File: src/rtl/tt_sweep_driver.sv
// Truth-table sweeper: drives En/W through all 16 codes, captures {F,G,H} per code. Define TT_SWEEP_GRAY_EN for Gray order.
// Latency: each code held DWELL cycles, sample at end of hold; rd_data is 1-cycle registered read.
// No backpressure: start ignored while not idle, abort stops a sweep without a done pulse.
module tt_sweep_driver #(
  parameter int DWELL = 20,
  parameter int CNT_W = 8
) (
  input  logic       clk,
  input  logic       rst_n,
  input  logic       start,
  input  logic       abort,
  output logic [3:0] w_out,
  output logic       en_out,
  input  logic       f_in,
  input  logic       g_in,
  input  logic       h_in,
  output logic       busy,
  output logic       done,
  input  logic [3:0] rd_addr,
  output logic [2:0] rd_data
);

  typedef enum logic [1:0] {IDLE, DRIVE, FINISH} state_t;

  localparam logic [CNT_W-1:0] LAST = CNT_W'(DWELL - 1);

  state_t           state, state_nxt;
  logic [CNT_W-1:0] cnt, cnt_nxt;
  logic [3:0]       idx, idx_nxt;
  logic             wr_en;
  logic [2:0]       tt_mem [16];

  always_ff @(posedge clk or negedge rst_n) begin
    if (!rst_n) begin
      state <= IDLE;
      cnt   <= '0;
      idx   <= '0;
    end else begin
      state <= state_nxt;
      cnt   <= cnt_nxt;
      idx   <= idx_nxt;
    end
  end

  always_comb begin
    state_nxt = state;
    cnt_nxt   = cnt;
    idx_nxt   = idx;
    wr_en     = 1'b0;
    case (state)
      IDLE: begin
        if (start && !abort) begin
          state_nxt = DRIVE;
          cnt_nxt   = '0;
          idx_nxt   = '0;
        end
      end
      DRIVE: begin
        // abort takes priority over the end-of-hold capture
        if (abort) begin
          state_nxt = IDLE;
        end else if (cnt == LAST) begin
          wr_en   = 1'b1;
          cnt_nxt = '0;
          if (idx == 4'hF) state_nxt = FINISH;
          else             idx_nxt   = idx + 4'd1;
        end else begin
          cnt_nxt = cnt + 1'b1;
        end
      end
      FINISH:  state_nxt = IDLE;
      default: state_nxt = IDLE;
    endcase
  end

`ifdef TT_SWEEP_GRAY_EN
  assign w_out = idx ^ (idx >> 1);
`else
  assign w_out = idx;
`endif

  assign busy   = (state == DRIVE);
  assign en_out = (state == DRIVE);
  assign done   = (state == FINISH);

  always_ff @(posedge clk or negedge rst_n) begin
    if (!rst_n) begin
      for (int i = 0; i < 16; i++) tt_mem[i] <= 3'b000;
      rd_data <= 3'b000;
    end else begin
      if (wr_en) tt_mem[w_out] <= {f_in, g_in, h_in};
      rd_data <= tt_mem[rd_addr];
    end
  end

endmodule

File: config.mk
export PLATFORM = ihp-sg13g2
export DESIGN_NAME = tt_sweep_driver
export DESIGN_NICKNAME = d
export VERILOG_FILES = /design/src/rtl/tt_sweep_driver.sv
export SDC_FILE = /design/constraint.sdc
export NUM_CORES = 1
export LEC_CHECK = 0
export BUFFER_PORTS_ARGS = -buffer_cell sg13g2_buf_2
export CORE_MARGIN = 20
export CORE_UTILIZATION = 50
export CTS_CLUSTER_DIAMETER = 50
export DETAILED_ROUTE_END_ITERATION = 10
export HOLD_SLACK_MARGIN = 0.05
export PLACE_DENSITY = 0.7
export SYNTH_ARGS = -nofsm -noshare
export SYNTH_HDL_FRONTEND = slang
export SYNTH_SLANG_ARGS = --single-unit
File: constraint.sdc
create_clock -name clk -period 1.65 [get_ports clk]
set_input_delay 0.0825 -clock clk [delete_from_list [all_inputs] [get_ports clk]]
set_output_delay 0.0825 -clock clk [all_outputs]
set_load 0.01 [all_outputs]
; ---- Yosys cells after proc, flatten, opt, wreduce, memory -nomap -nowiden
; Index checks and enable logic that the tools add are counted.
[word_totals]
regBits = 65
in_bits = 11
wordCells = 68
[classes]
addsub = 2
magnitude_cmp = 3
n_eq_ne = 10
mux = 23
n_bitwise = 2
n_reduce_logical = 8
[ops]
columns = op, n
row1 = $bwmux W48, 1
row2 = $mux W8, 3
row3 = $mux W4, 4
row4 = $pmux W8 S2, 1
row5 = $bmux W3 S4, 1
row6 = $demux W3 S4, 1
row7 = $ge A5 B5 Y1 const B, 2
row8 = $not A4 Y5, 2
row9 = $mux W3, 3
row10 = $add A8 B1 Y8 const B, 1
row11 = $eq A8 B5 Y1 const B, 1
row12 = $mux W2, 4
row13 = $pmux W4 S2, 1
row14 = $ne A2 B2 Y1 const B, 3
row15 = $ne A3 B2 Y1 const B, 2
row16 = $reduce_and A3 Y1, 2
row17 = $lt A5 B1 Y1 const B, 1
row18 = $reduce_and A5 Y1, 1
row19 = $add A4 B1 Y4 const B, 1
row20 = $eq A4 B4 Y1 const B, 1
row21 = $pmux W2 S2, 1
row22 = $mux W1, 3
row23 = $eq A2 B1 Y1 const B, 1
row24 = $eq A2 B2 Y1 const B, 1
row25 = other kinds (5), 6

; ---- Longest topological paths before layout
; Gate-level depths: netlist of run 1.
[depth]
depth_word = 6
depth_mapped = 6
mapped_depth_nobuf = 5

; ---- Least setup slack after synthesis of run 1
; No wires, ideal clock.
[synth_path]
path_type = register -> register
from = register cnt[4]
to = register tt_mem[27] (netlist bit)
arrival_time_ps = 1056
required_ps = 1528
path_slack_ps = 471
stages_incl_launch_ff = 6
synth_period_minus_slack_ps = 1179
path_cell_list = dfrbpq_1 -> nor2b_2 -> nand4_1 -> buf_4 -> nor4_2 -> mux2_1
[synth_between]
elab_chain_len = 4
[synth_lines]
columns = item, line_no
row1 = "start, declared", 28  ; logic [CNT_W-1:0] cnt, cnt_nxt;
row2 = "start signal, assigned", 40  ; cnt <= cnt_nxt;
row3 = $eq A8 B5 Y1, 62  ; end else if (cnt == LAST) begin
row4 = $mux W1, 62
row5 = $mux W1, 60  ; if (abort) begin
row6 = $mux W1, 50  ; case (state)
row7 = "end signal, assigned by index", 91  ; if (wr_en) tt_mem[w_out] <= {f_in, g_in, h_in};
row8 = "end, declared", 31  ; logic [2:0] tt_mem [16];
; No other way between the ends.
; A chain may end at the register's enable or synchronous reset.

; ---- Worst setup path in the final report of run 1
[layout_path]
from = register cnt[4]
to = register tt_mem[10] (netlist bit)
; Same word-level chain as after synthesis.

==> results of run 1 <==
## kinds of logic after synthesis
family	count (synthesis)
buffers and inverters	20
DFF	65
muxes	60
and+or+nand+nor	87
xor gates and xnor gates	5
AOI/OAI and AO/OA	14
## worst min-delay path: stages
cell and delay, ps:
buf_2 60, nor2b_1 130, a221oi_1 90
## final cells by class
type | instances | area, sq um | share of cell area [%]
repair buffers | 54 | 523 | 7.75
multi-input cells | 166 | 2510 | 37.3
inverters | 8 | 45.4 | 0.673
clock inverters | 15 | 81.6 | 1.21
flip-flops and latches | 65 | 3180 | 47.2
clock buffers | 17 | 392 | 5.81
## state kept, by name (all words and copies together), names as in the netlist
signal,cells
cnt,8
rd_data,3
state,2
tt_mem,48
w_out,4
## placed cells by master, fill, tap and decap left out, drive strengths merged, types with 4 or more instances in the layout
cell type / instances
nor4: 16
xnor2: 4
o21ai: 4
inv: 23
nor2b: 6
nor2: 11
nor3: 8
buf: 62
mux4: 12
dlygate4sd3: 9
dfrbpq: 65
nand2: 14
nand2b: 4
mux2: 48
and2: 4
nand3: 12
## path summary, 6_finish.rpt
check                            from    endpoint  slack, ps  depth (start not counted)
max                            cnt[4]  tt_mem[10]        180                          5
min                             start    w_out[2]         70                          3
max reg2reg                    cnt[4]  tt_mem[10]        180                          5
min reg2reg                tt_mem[35]  tt_mem[35]        320                          1
max in group asynchronous       rst_n    w_out[2]        750                          4
min in group asynchronous       rst_n  tt_mem[13]        350                          2
## repair_timing
| action | in CTS | in global routing |
|---|---|---|
| hold buffers | 9 | 0 |
| endpoints found under the hold margin | 21 | 0 |
| gates resized for setup | 0 | 0 |
## per-stage QoR
stage	instances	util, %	setup WS, ps
floorplan	251	-	471
global placement	284	55.5	201
detailed placement	284	55.5	170
CTS	325	61.2	164
global route	325	61.2	63.2
finish	325	61.2	183
## power by group through the flow
stage / clock [uW] / combinational (uW) / sequential, uW
final: 1240 / 156 / 2170
after floorplan: 0 / 86.2 / 2190
after detailed placement: 0 / 146 / 2190
after global routing: 1330 / 169 / 2170
after global placement: 0 / 145 / 2190
after CTS: 1250 / 157 / 2170
## metal layers
layer	vias to the layer above	track usage, %	share of wire, %
Metal2	1039	16.2	52
Metal1	1133	-	-
Metal3	34	10.6	46
Metal5	-	0	0.010
Metal4	2	0.255	2.2
==> impl_metrics.toml, run 1 <==
[outcome]
status = "complete, but fails checks"
violations = "fanout limit"

[floorplan]
die_y_um = 148
die_w_um = 148
rows = 27
ioPinCount = 21
core_sq_um = 11000
dieArea_sq_um = 22000
start_util_pct = 53.1
tap_cells = 0

[placement]
gp_congestion = 0.491
hpwl_um = 7290
placed_cell_area_sq_um = 6120
numPortBuffers = 20

[critical_path]
path_cells = "nor2b_2, nand4_1, buf_2, nor4_2, mux2_1"
cp.arrival_ps = 1690
max_stage_delay_ps = 290
startpoint_type = "register"
critPathBufInv = 1
required_ps = 1870
cpMaxStageDelayCell = "nor4_2"
crit_fanout = 8
crit_path_end_kind = "register"
crit_family = "simple AND/OR/NAND/NOR gates"
path_class = "register to register"

[drt]
drt_wl_total_um = 9860
wire_per_inst_um = 30.3
drtIter0Drc = 121
routed-via-count = 2208
remaining_drc_errors = 0
first_pass_iters = 4
wl_metal4_um = 213
dr_wl_metal3_um = 4560
post_drt_via_cell_ratio = 6.79
drtAntennaViolNets = 0
metal2_length_um = 5080

[cts]
cts_root_buf = "buf_4"
insertion_delay_ps = 340
cts_buffers = 17
clockBufferDepth = 2
cts_setup_buffers = 0
cts_tree = "done"
path_clk_slew_ps = 30
cts.sinks = 65
htree_levels = 4

[global_routing]
grt_max_degree = 17
grt_pass1_wl_um = 15800
grt_overflow_total = 0
antenna_found_initial = 0
grt_pass1_vias = 2401
grt_use_total_pct = 6.59

[yosys]
netlist_top_cells_area = "dfrbpq_1 (54%), mux2_1 (15%), mux4_1 (7.8%)"
synth_comb_area_leader = "multiplexers"
synth_xor_area_share_pct = 1.24
synthFlopType = "dfrbpq_1"
synthSimpleGateAreaFrac_pct = 16.5
syn_nets = 262
synthCells = 251
syn_area_sq_um = 5860
synth_mux_area_share_pct = 22.7
synth_area_leader_cell = "dfrbpq_1"
synthTopCellsByCount = "dfrbpq_1 (65), mux2_1 (48), nand2_1 (13), nor4_2 (13)"
synth_compound_area_share_pct = 2.57
ys_ff_latch = 65
seq_area_frac_synth_pct = 54.4
synth_warnings = 1
synth_most_common_cell = "dfrbpq_1"
synth_cell_types = 32
yosys.area.top_type_share_pct = 54.4
syn-mean-instance-area_sq_um = 23.3

[sta]
finalSetupViolCount = 0
drv_fanout = 1
fin_crit_sh_pct = 88.9
tightest_slew_ps = 348
timing.slew.headroom_pct = 86.1
skew_ps = 2.53
rsz0062_at_grt = "no"
setup_tns_ps = 0
fin_crit_ps = 1470
max_freq_mhz = 681
hold_violations = 0
whs_ps = 74.2
drv_slew = 0

[power_and_ir_drop]
seq_power_share_pct = 61.0
power.share.clock_pct = 34.7
ir_worst_vdd_mv = 7.49
p_int_uw = 2990
p_switching_uw = 577
power_uw = 3560
p_leak_uw = 0.305
comb_power_share_pct = 4.4
powerDensity_nw_per_um2 = 529
p_sw_share_pct = 16.2

[layout]
n_fill_cell = 556
finish.instance_area_sq_um = 6740
antenna_cells = 0
syn_to_final_growth_pct = 15.1
layout.nets = 323
layout-drive-gt1-share_pct = 17.5

[flow_run]
maxCapViolCount = 0

[hold_path]
hold_class = "input pin to register"
Note: power is estimated with default switching activity, not from simulation.
==> run 2: changes to the inputs <==
--- a/config.mk
+++ b/config.mk
@@ -8,10 +8,12 @@
 export BUFFER_PORTS_ARGS = -buffer_cell sg13g2_buf_2
 export CORE_MARGIN = 20
 export CORE_UTILIZATION = 50
+export CTS_BUF_LIST = sg13g2_buf_8 sg13g2_buf_16
 export CTS_CLUSTER_DIAMETER = 50
 export DETAILED_ROUTE_END_ITERATION = 10
 export HOLD_SLACK_MARGIN = 0.05
 export PLACE_DENSITY = 0.7
+export SLEW_MARGIN = 10
 export SYNTH_ARGS = -nofsm -noshare
 export SYNTH_HDL_FRONTEND = slang
 export SYNTH_SLANG_ARGS = --single-unit
==> run 2 against run 1 <==
- the run still ends with fanout limit unresolved
- final cell count decreased by 0.62%
- flip-flop and latch count unchanged
- non-clock buffer count decreased by 2
==> impl_metrics.toml, run 2 (synthesis gave the netlist of run 1 again) <==
[outcome]
status = "complete, but fails checks"
violations = "fanout limit"

[layout]
final_cell_mix = "dfrbpq_1 (65), mux2_1 (48), buf_2 (23), inv_1 (22), buf_1 (21)"
regArea_sq_um = 3180
layout.nets = 321
finish.instance_area_sq_um = 7070
largest_reg_flops = 48
top_register = "tt_mem"
n_fill_cell = 534
final_common_cell = "dfrbpq_1"
multi_input_area_sq_um = 2510
layout-drive-gt1-share_pct = 17.6
syn_to_final_growth_pct = 20.6
antenna_cells = 0

[hold_path]
hold_depth = 4
hold_class = "input pin to register"
whs_endpoint = "cnt[7]"
min-delay-start = "abort"

[placement]
post-place-ws_ps = 170
placed_cell_area_sq_um = 6120
numPortBuffers = 20
hpwl_um = 7290
gp_congestion = 0.491

[critical_path]
crit_fanout = 8
max_stage_delay_ps = 310
path_cells = "nor2b_2, nand4_1, buf_2, nor4_2, mux2_1"
r2r_end = "tt_mem[9]"
required_ps = 1820
worstRegToRegCells = 5
crit_path_end_kind = "register"
rr_startpoint = "cnt[4]"
startpoint_type = "register"
path_class = "register to register"
cp.arrival_ps = 1670
cpMaxStageDelayCell = "nor4_2"
reg2reg_setup_slack_ps = 150

[global_routing]
grt_max_degree = 17
grt_pass1_vias = 2394
grt_overflow_total = 0
grt_pass1_wl_um = 16000
grt_use_total_pct = 6.72
antenna_found_initial = 0

[cts]
path_clk_slew_ps = 30
clockBufferDepth = 2
cts_tree = "done"
cts_root_buf = "buf_8"
cts_resized = 0
cts_buffers = 17
insertion_delay_ps = 290
htree_levels = 4
cts.sinks = 65

[sta]
hold_violations = 0
tightest_slew_ps = 369
finalSetupViolCount = 0
skew_ps = 5.67
worst_slack_ps = 153
fin_crit_ps = 1500
drv_slew = 0
whs_ps = 77.3
setup_tns_ps = 0
timing.slew.headroom_pct = 85.3
drv_fanout = 1
fin_crit_sh_pct = 90.7
rsz0062_at_grt = "no"
max_freq_mhz = 668

[drt]
post_drt_via_cell_ratio = 6.89
wire_per_inst_um = 30.9
drt_wl_total_um = 9980
routed-via-count = 2225
first_pass_iters = 4
drtIter0Drc = 111
drtAntennaViolNets = 0
remaining_drc_errors = 0

[floorplan]
tap_cells = 0
start_util_pct = 53.1
die_w_um = 148
die_y_um = 148
rows = 27
core_sq_um = 11000
dieArea_sq_um = 22000
ioPinCount = 21

[power_and_ir_drop]
ir_worst_vdd_mv = 6.62
powerDensity_nw_per_um2 = 622
p_leak_uw = 0.296
power_uw = 4400

[flow_run]
maxCapViolCount = 0
==> run 2: cell count changes in the layout (fill, tap and decap cells not counted) <==
cell	previous run	this run
buf_16	0	16
buf_8	16	1
dlygate4sd3_1	9	7
buf_4	2	1
==> run 2: per-layer routing <==
| layer | GRT usage [%] | vias to the layer above | wire length, um |
|---|---|---|---|
| Metal1 | - | 1130 | - |
| Metal2 | 16.7 | 1053 | 5210 |
| Metal4 | 0.0637 | 0 | 202 |
| Metal3 | 10.8 | 42 | 4570 |
| Metal5 | 0 | - | 0 |
==> run 2: what timing repair did <==
action                                 4_1_cts  5_1_grt
setup buffers                                0        0
hold buffers                                 7        0
endpoints found under the hold margin       17        0
setup endpoints to repair                    0        0
==> run 2: layout make-up <==
type	instances	area share, %
multi-input cells	166	35.6
inverters	8	0.642
clock buffers	17	10.6
flip-flops and latches	65	45.1
clock inverters	15	1.16
repair buffers	52	6.93
==> run 2: power breakdown <==
group | switching, uW | internal [uW]
Clock | 591 | 1480
Sequential | 16.1 | 2160
Combinational | 83.4 | 71.1
Total | 691 | 3710
==> run 2: how the worst max path moves through the flow <==
stage                 endpoint  slack [ps]    from
finish               tt_mem[9]         150  cnt[4]
global route         tt_mem[9]          60  cnt[4]
CTS                  tt_mem[8]         170  cnt[4]
detailed placement   tt_mem[7]         170  cnt[4]
global placement     tt_mem[7]         200  cnt[4]
floorplan           tt_mem[27]         470  cnt[4]
==> run 2: metrics by stage <==
step           std cells  util (%)
2_1_floorplan        251         -
3_3_place_gp         284      55.5
3_5_place_dp         284      55.5
4_1_cts              323      64.1
5_1_grt              323      64.1
6_report             323      64.1
==> run 2: critical path: cells and delay by family, from the launching register on <==
kind | cells | cell delay [ps]
buf+inv | 1 | 220
mux | 1 | 220
flops | 1 | 220
simple gates | 3 | 710
==> run 3: changes to the inputs <==
==> constraint.sdc (replaced) <==
create_clock -name clk -period 1.6 [get_ports clk]
set_input_delay 0.08 -clock clk [delete_from_list [all_inputs] [get_ports clk]]
set_output_delay 0.08 -clock clk [all_outputs]
set_load 0.01 [all_outputs]
==> run 3 against run 2 <==
- the flow still finishes with violations (fanout limit)
- global-route usage decreased by 0.33 points
- die area unchanged
- power increased by 3.0%
- highest routed layer unchanged
- maximum frequency increased by 0.99%
- non-clock buffer count unchanged
- cell area about the same
- core utilization about the same
- largest cell class unchanged
- worst setup slack got worse by 35 ps
- worst hold slack improved by 9.4 ps
- critical path depth unchanged
- sequential power increased by 3%
- largest power group unchanged
==> impl_metrics.toml, run 3 (synthesis gave the netlist of run 1 again) <==
[drt]
metal2_length_um = 4860
routed-via-count = 2109
drtAntennaViolNets = 0
post_drt_via_cell_ratio = 6.53
first_pass_iters = 4
remaining_drc_errors = 0
drtIter0Drc = 86
wire_per_inst_um = 29.2
dr_wl_metal3_um = 4490
wl_metal4_um = 89
drt_wl_total_um = 9440

[floorplan]
ioPinCount = 21
start_util_pct = 53.1
rows = 27
dieArea_sq_um = 22000
core_sq_um = 11000
die_w_um = 148
die_y_um = 148
tap_cells = 0

[sta]
finalSetupViolCount = 0
drv_slew = 0
timing.slew.headroom_pct = 85.5
setup_tns_ps = 0
skew_ps = 11.6
fin_crit_sh_pct = 92.6
hold_violations = 0
max_freq_mhz = 675
rsz0062_at_grt = "no"
whs_ps = 86.7
fin_crit_ps = 1480
tightest_slew_ps = 363
drv_fanout = 1
worst_slack_ps = 118

[global_routing]
grt_use_total_pct = 6.39
antenna_found_initial = 0
grt_pass1_wl_um = 15400
grt_pass1_vias = 2419
grt_overflow_total = 0
grt_max_degree = 17

[outcome]
violations = "fanout limit"
status = "complete, but fails checks"

[cts]
cts_tree = "done"
clockBufferDepth = 2
cts_buffers = 17
cts_root_buf = "buf_8"
path_clk_slew_ps = 30
cts_resized = 0
insertion_delay_ps = 300
cts.sinks = 65
htree_levels = 4

[layout]
largest_reg_flops = 48
final_cells = 323
layout.nets = 321
syn_to_final_growth_pct = 20.6
multi_input_area_sq_um = 2510
antenna_cells = 0
final_cell_mix = "dfrbpq_1 (65), mux2_1 (48), buf_2 (23), inv_1 (22), buf_1 (21)"
n_fill_cell = 495
layout-drive-gt1-share_pct = 18.0
regArea_sq_um = 3180
top_register = "tt_mem"
final_common_cell = "dfrbpq_1"

[power_and_ir_drop]
p_leak_uw = 0.302
powerDensity_nw_per_um2 = 641
ir_worst_vdd_mv = 3.72

[critical_path]
startpoint_type = "register"
path_cells = "nor2b_2, nand4_1, buf_4, nor4_2, mux2_1"
crit_fanout = 7
cp.arrival_ps = 1660
crit_path_end_kind = "register"
max_stage_delay_ps = 320
reg2reg_setup_slack_ps = 120
cpMaxStageDelayCell = "nand4_1"
required_ps = 1780
path_class = "register to register"

[placement]
hpwl_um = 6960
post-place-ws_ps = 141
dp.cells = 285
gp_congestion = 0.486
numPortBuffers = 20

[hold_path]
hold_class = "input pin to register"

[flow_run]
maxCapViolCount = 0
==> run 3: through the flow <==
step / util, % / total power [uW] / area [sq um]
floorplan: - / 2350 / 5860
global placement: 55.7 / 2410 / 6130
detailed placement: 55.7 / 2410 / 6130
CTS: 64.1 / 4560 / 7060
global route: 64.1 / 4650 / 7060
finish: 64.1 / 4530 / 7060
==> run 3: path summary, 6_finish.rpt <==
check / start / endpoint / cells after the start
worst max-delay path: cnt[4] / tt_mem[30] / 5
max in group asynchronous: rst_n / tt_mem[43] / 4
worst min register to register: tt_mem[35] / tt_mem[35] / 1
worst max register to register: cnt[4] / tt_mem[30] / 5
min in group asynchronous: rst_n / tt_mem[15] / 2
worst min-delay path: abort / cnt[7] / 4
==> run 3: metal layers <==
layer | track usage (%) | share of wire (%)
Metal2 | 15.5 | 51
Metal3 | 10.6 | 48
Metal4 | 0 | 0.94
Metal5 | 0 | 0
==> run 3: layout make-up <==
type / count / share of cell area [%]
Clock buffer: 17 / 10.6
Clock inverter: 15 / 1.16
Inverter: 8 / 0.642
Multi-Input combinational cell: 166 / 35.6
Sequential cell: 65 / 45.1
Timing Repair Buffer: 52 / 6.91
==> run 3: worst max-delay path: cells and delay by family, from the launching register on <==
family / cells / cell delay [ps]
buffers and inverters: 1 / 190
flip-flops: 1 / 210
multiplexers: 1 / 230
AND/OR/NAND/NOR: 3 / 740
==> run 3: timing repair <==
action,in CTS,in global routing
hold buffers,6,0
setup endpoints to repair,0,0
hold endpoints to repair,12,0
setup buffers,0,0
==> run 3: power by group <==
| group | internal (uW) | switching, uW | total, uW |
|---|---|---|---|
| registers | 2230 | 17.1 | 2240 |
| clock network | 1520 | 606 | 2130 |
| logic | 71.3 | 85.2 | 157 |
| total | 3820 | 708 | 4530 |
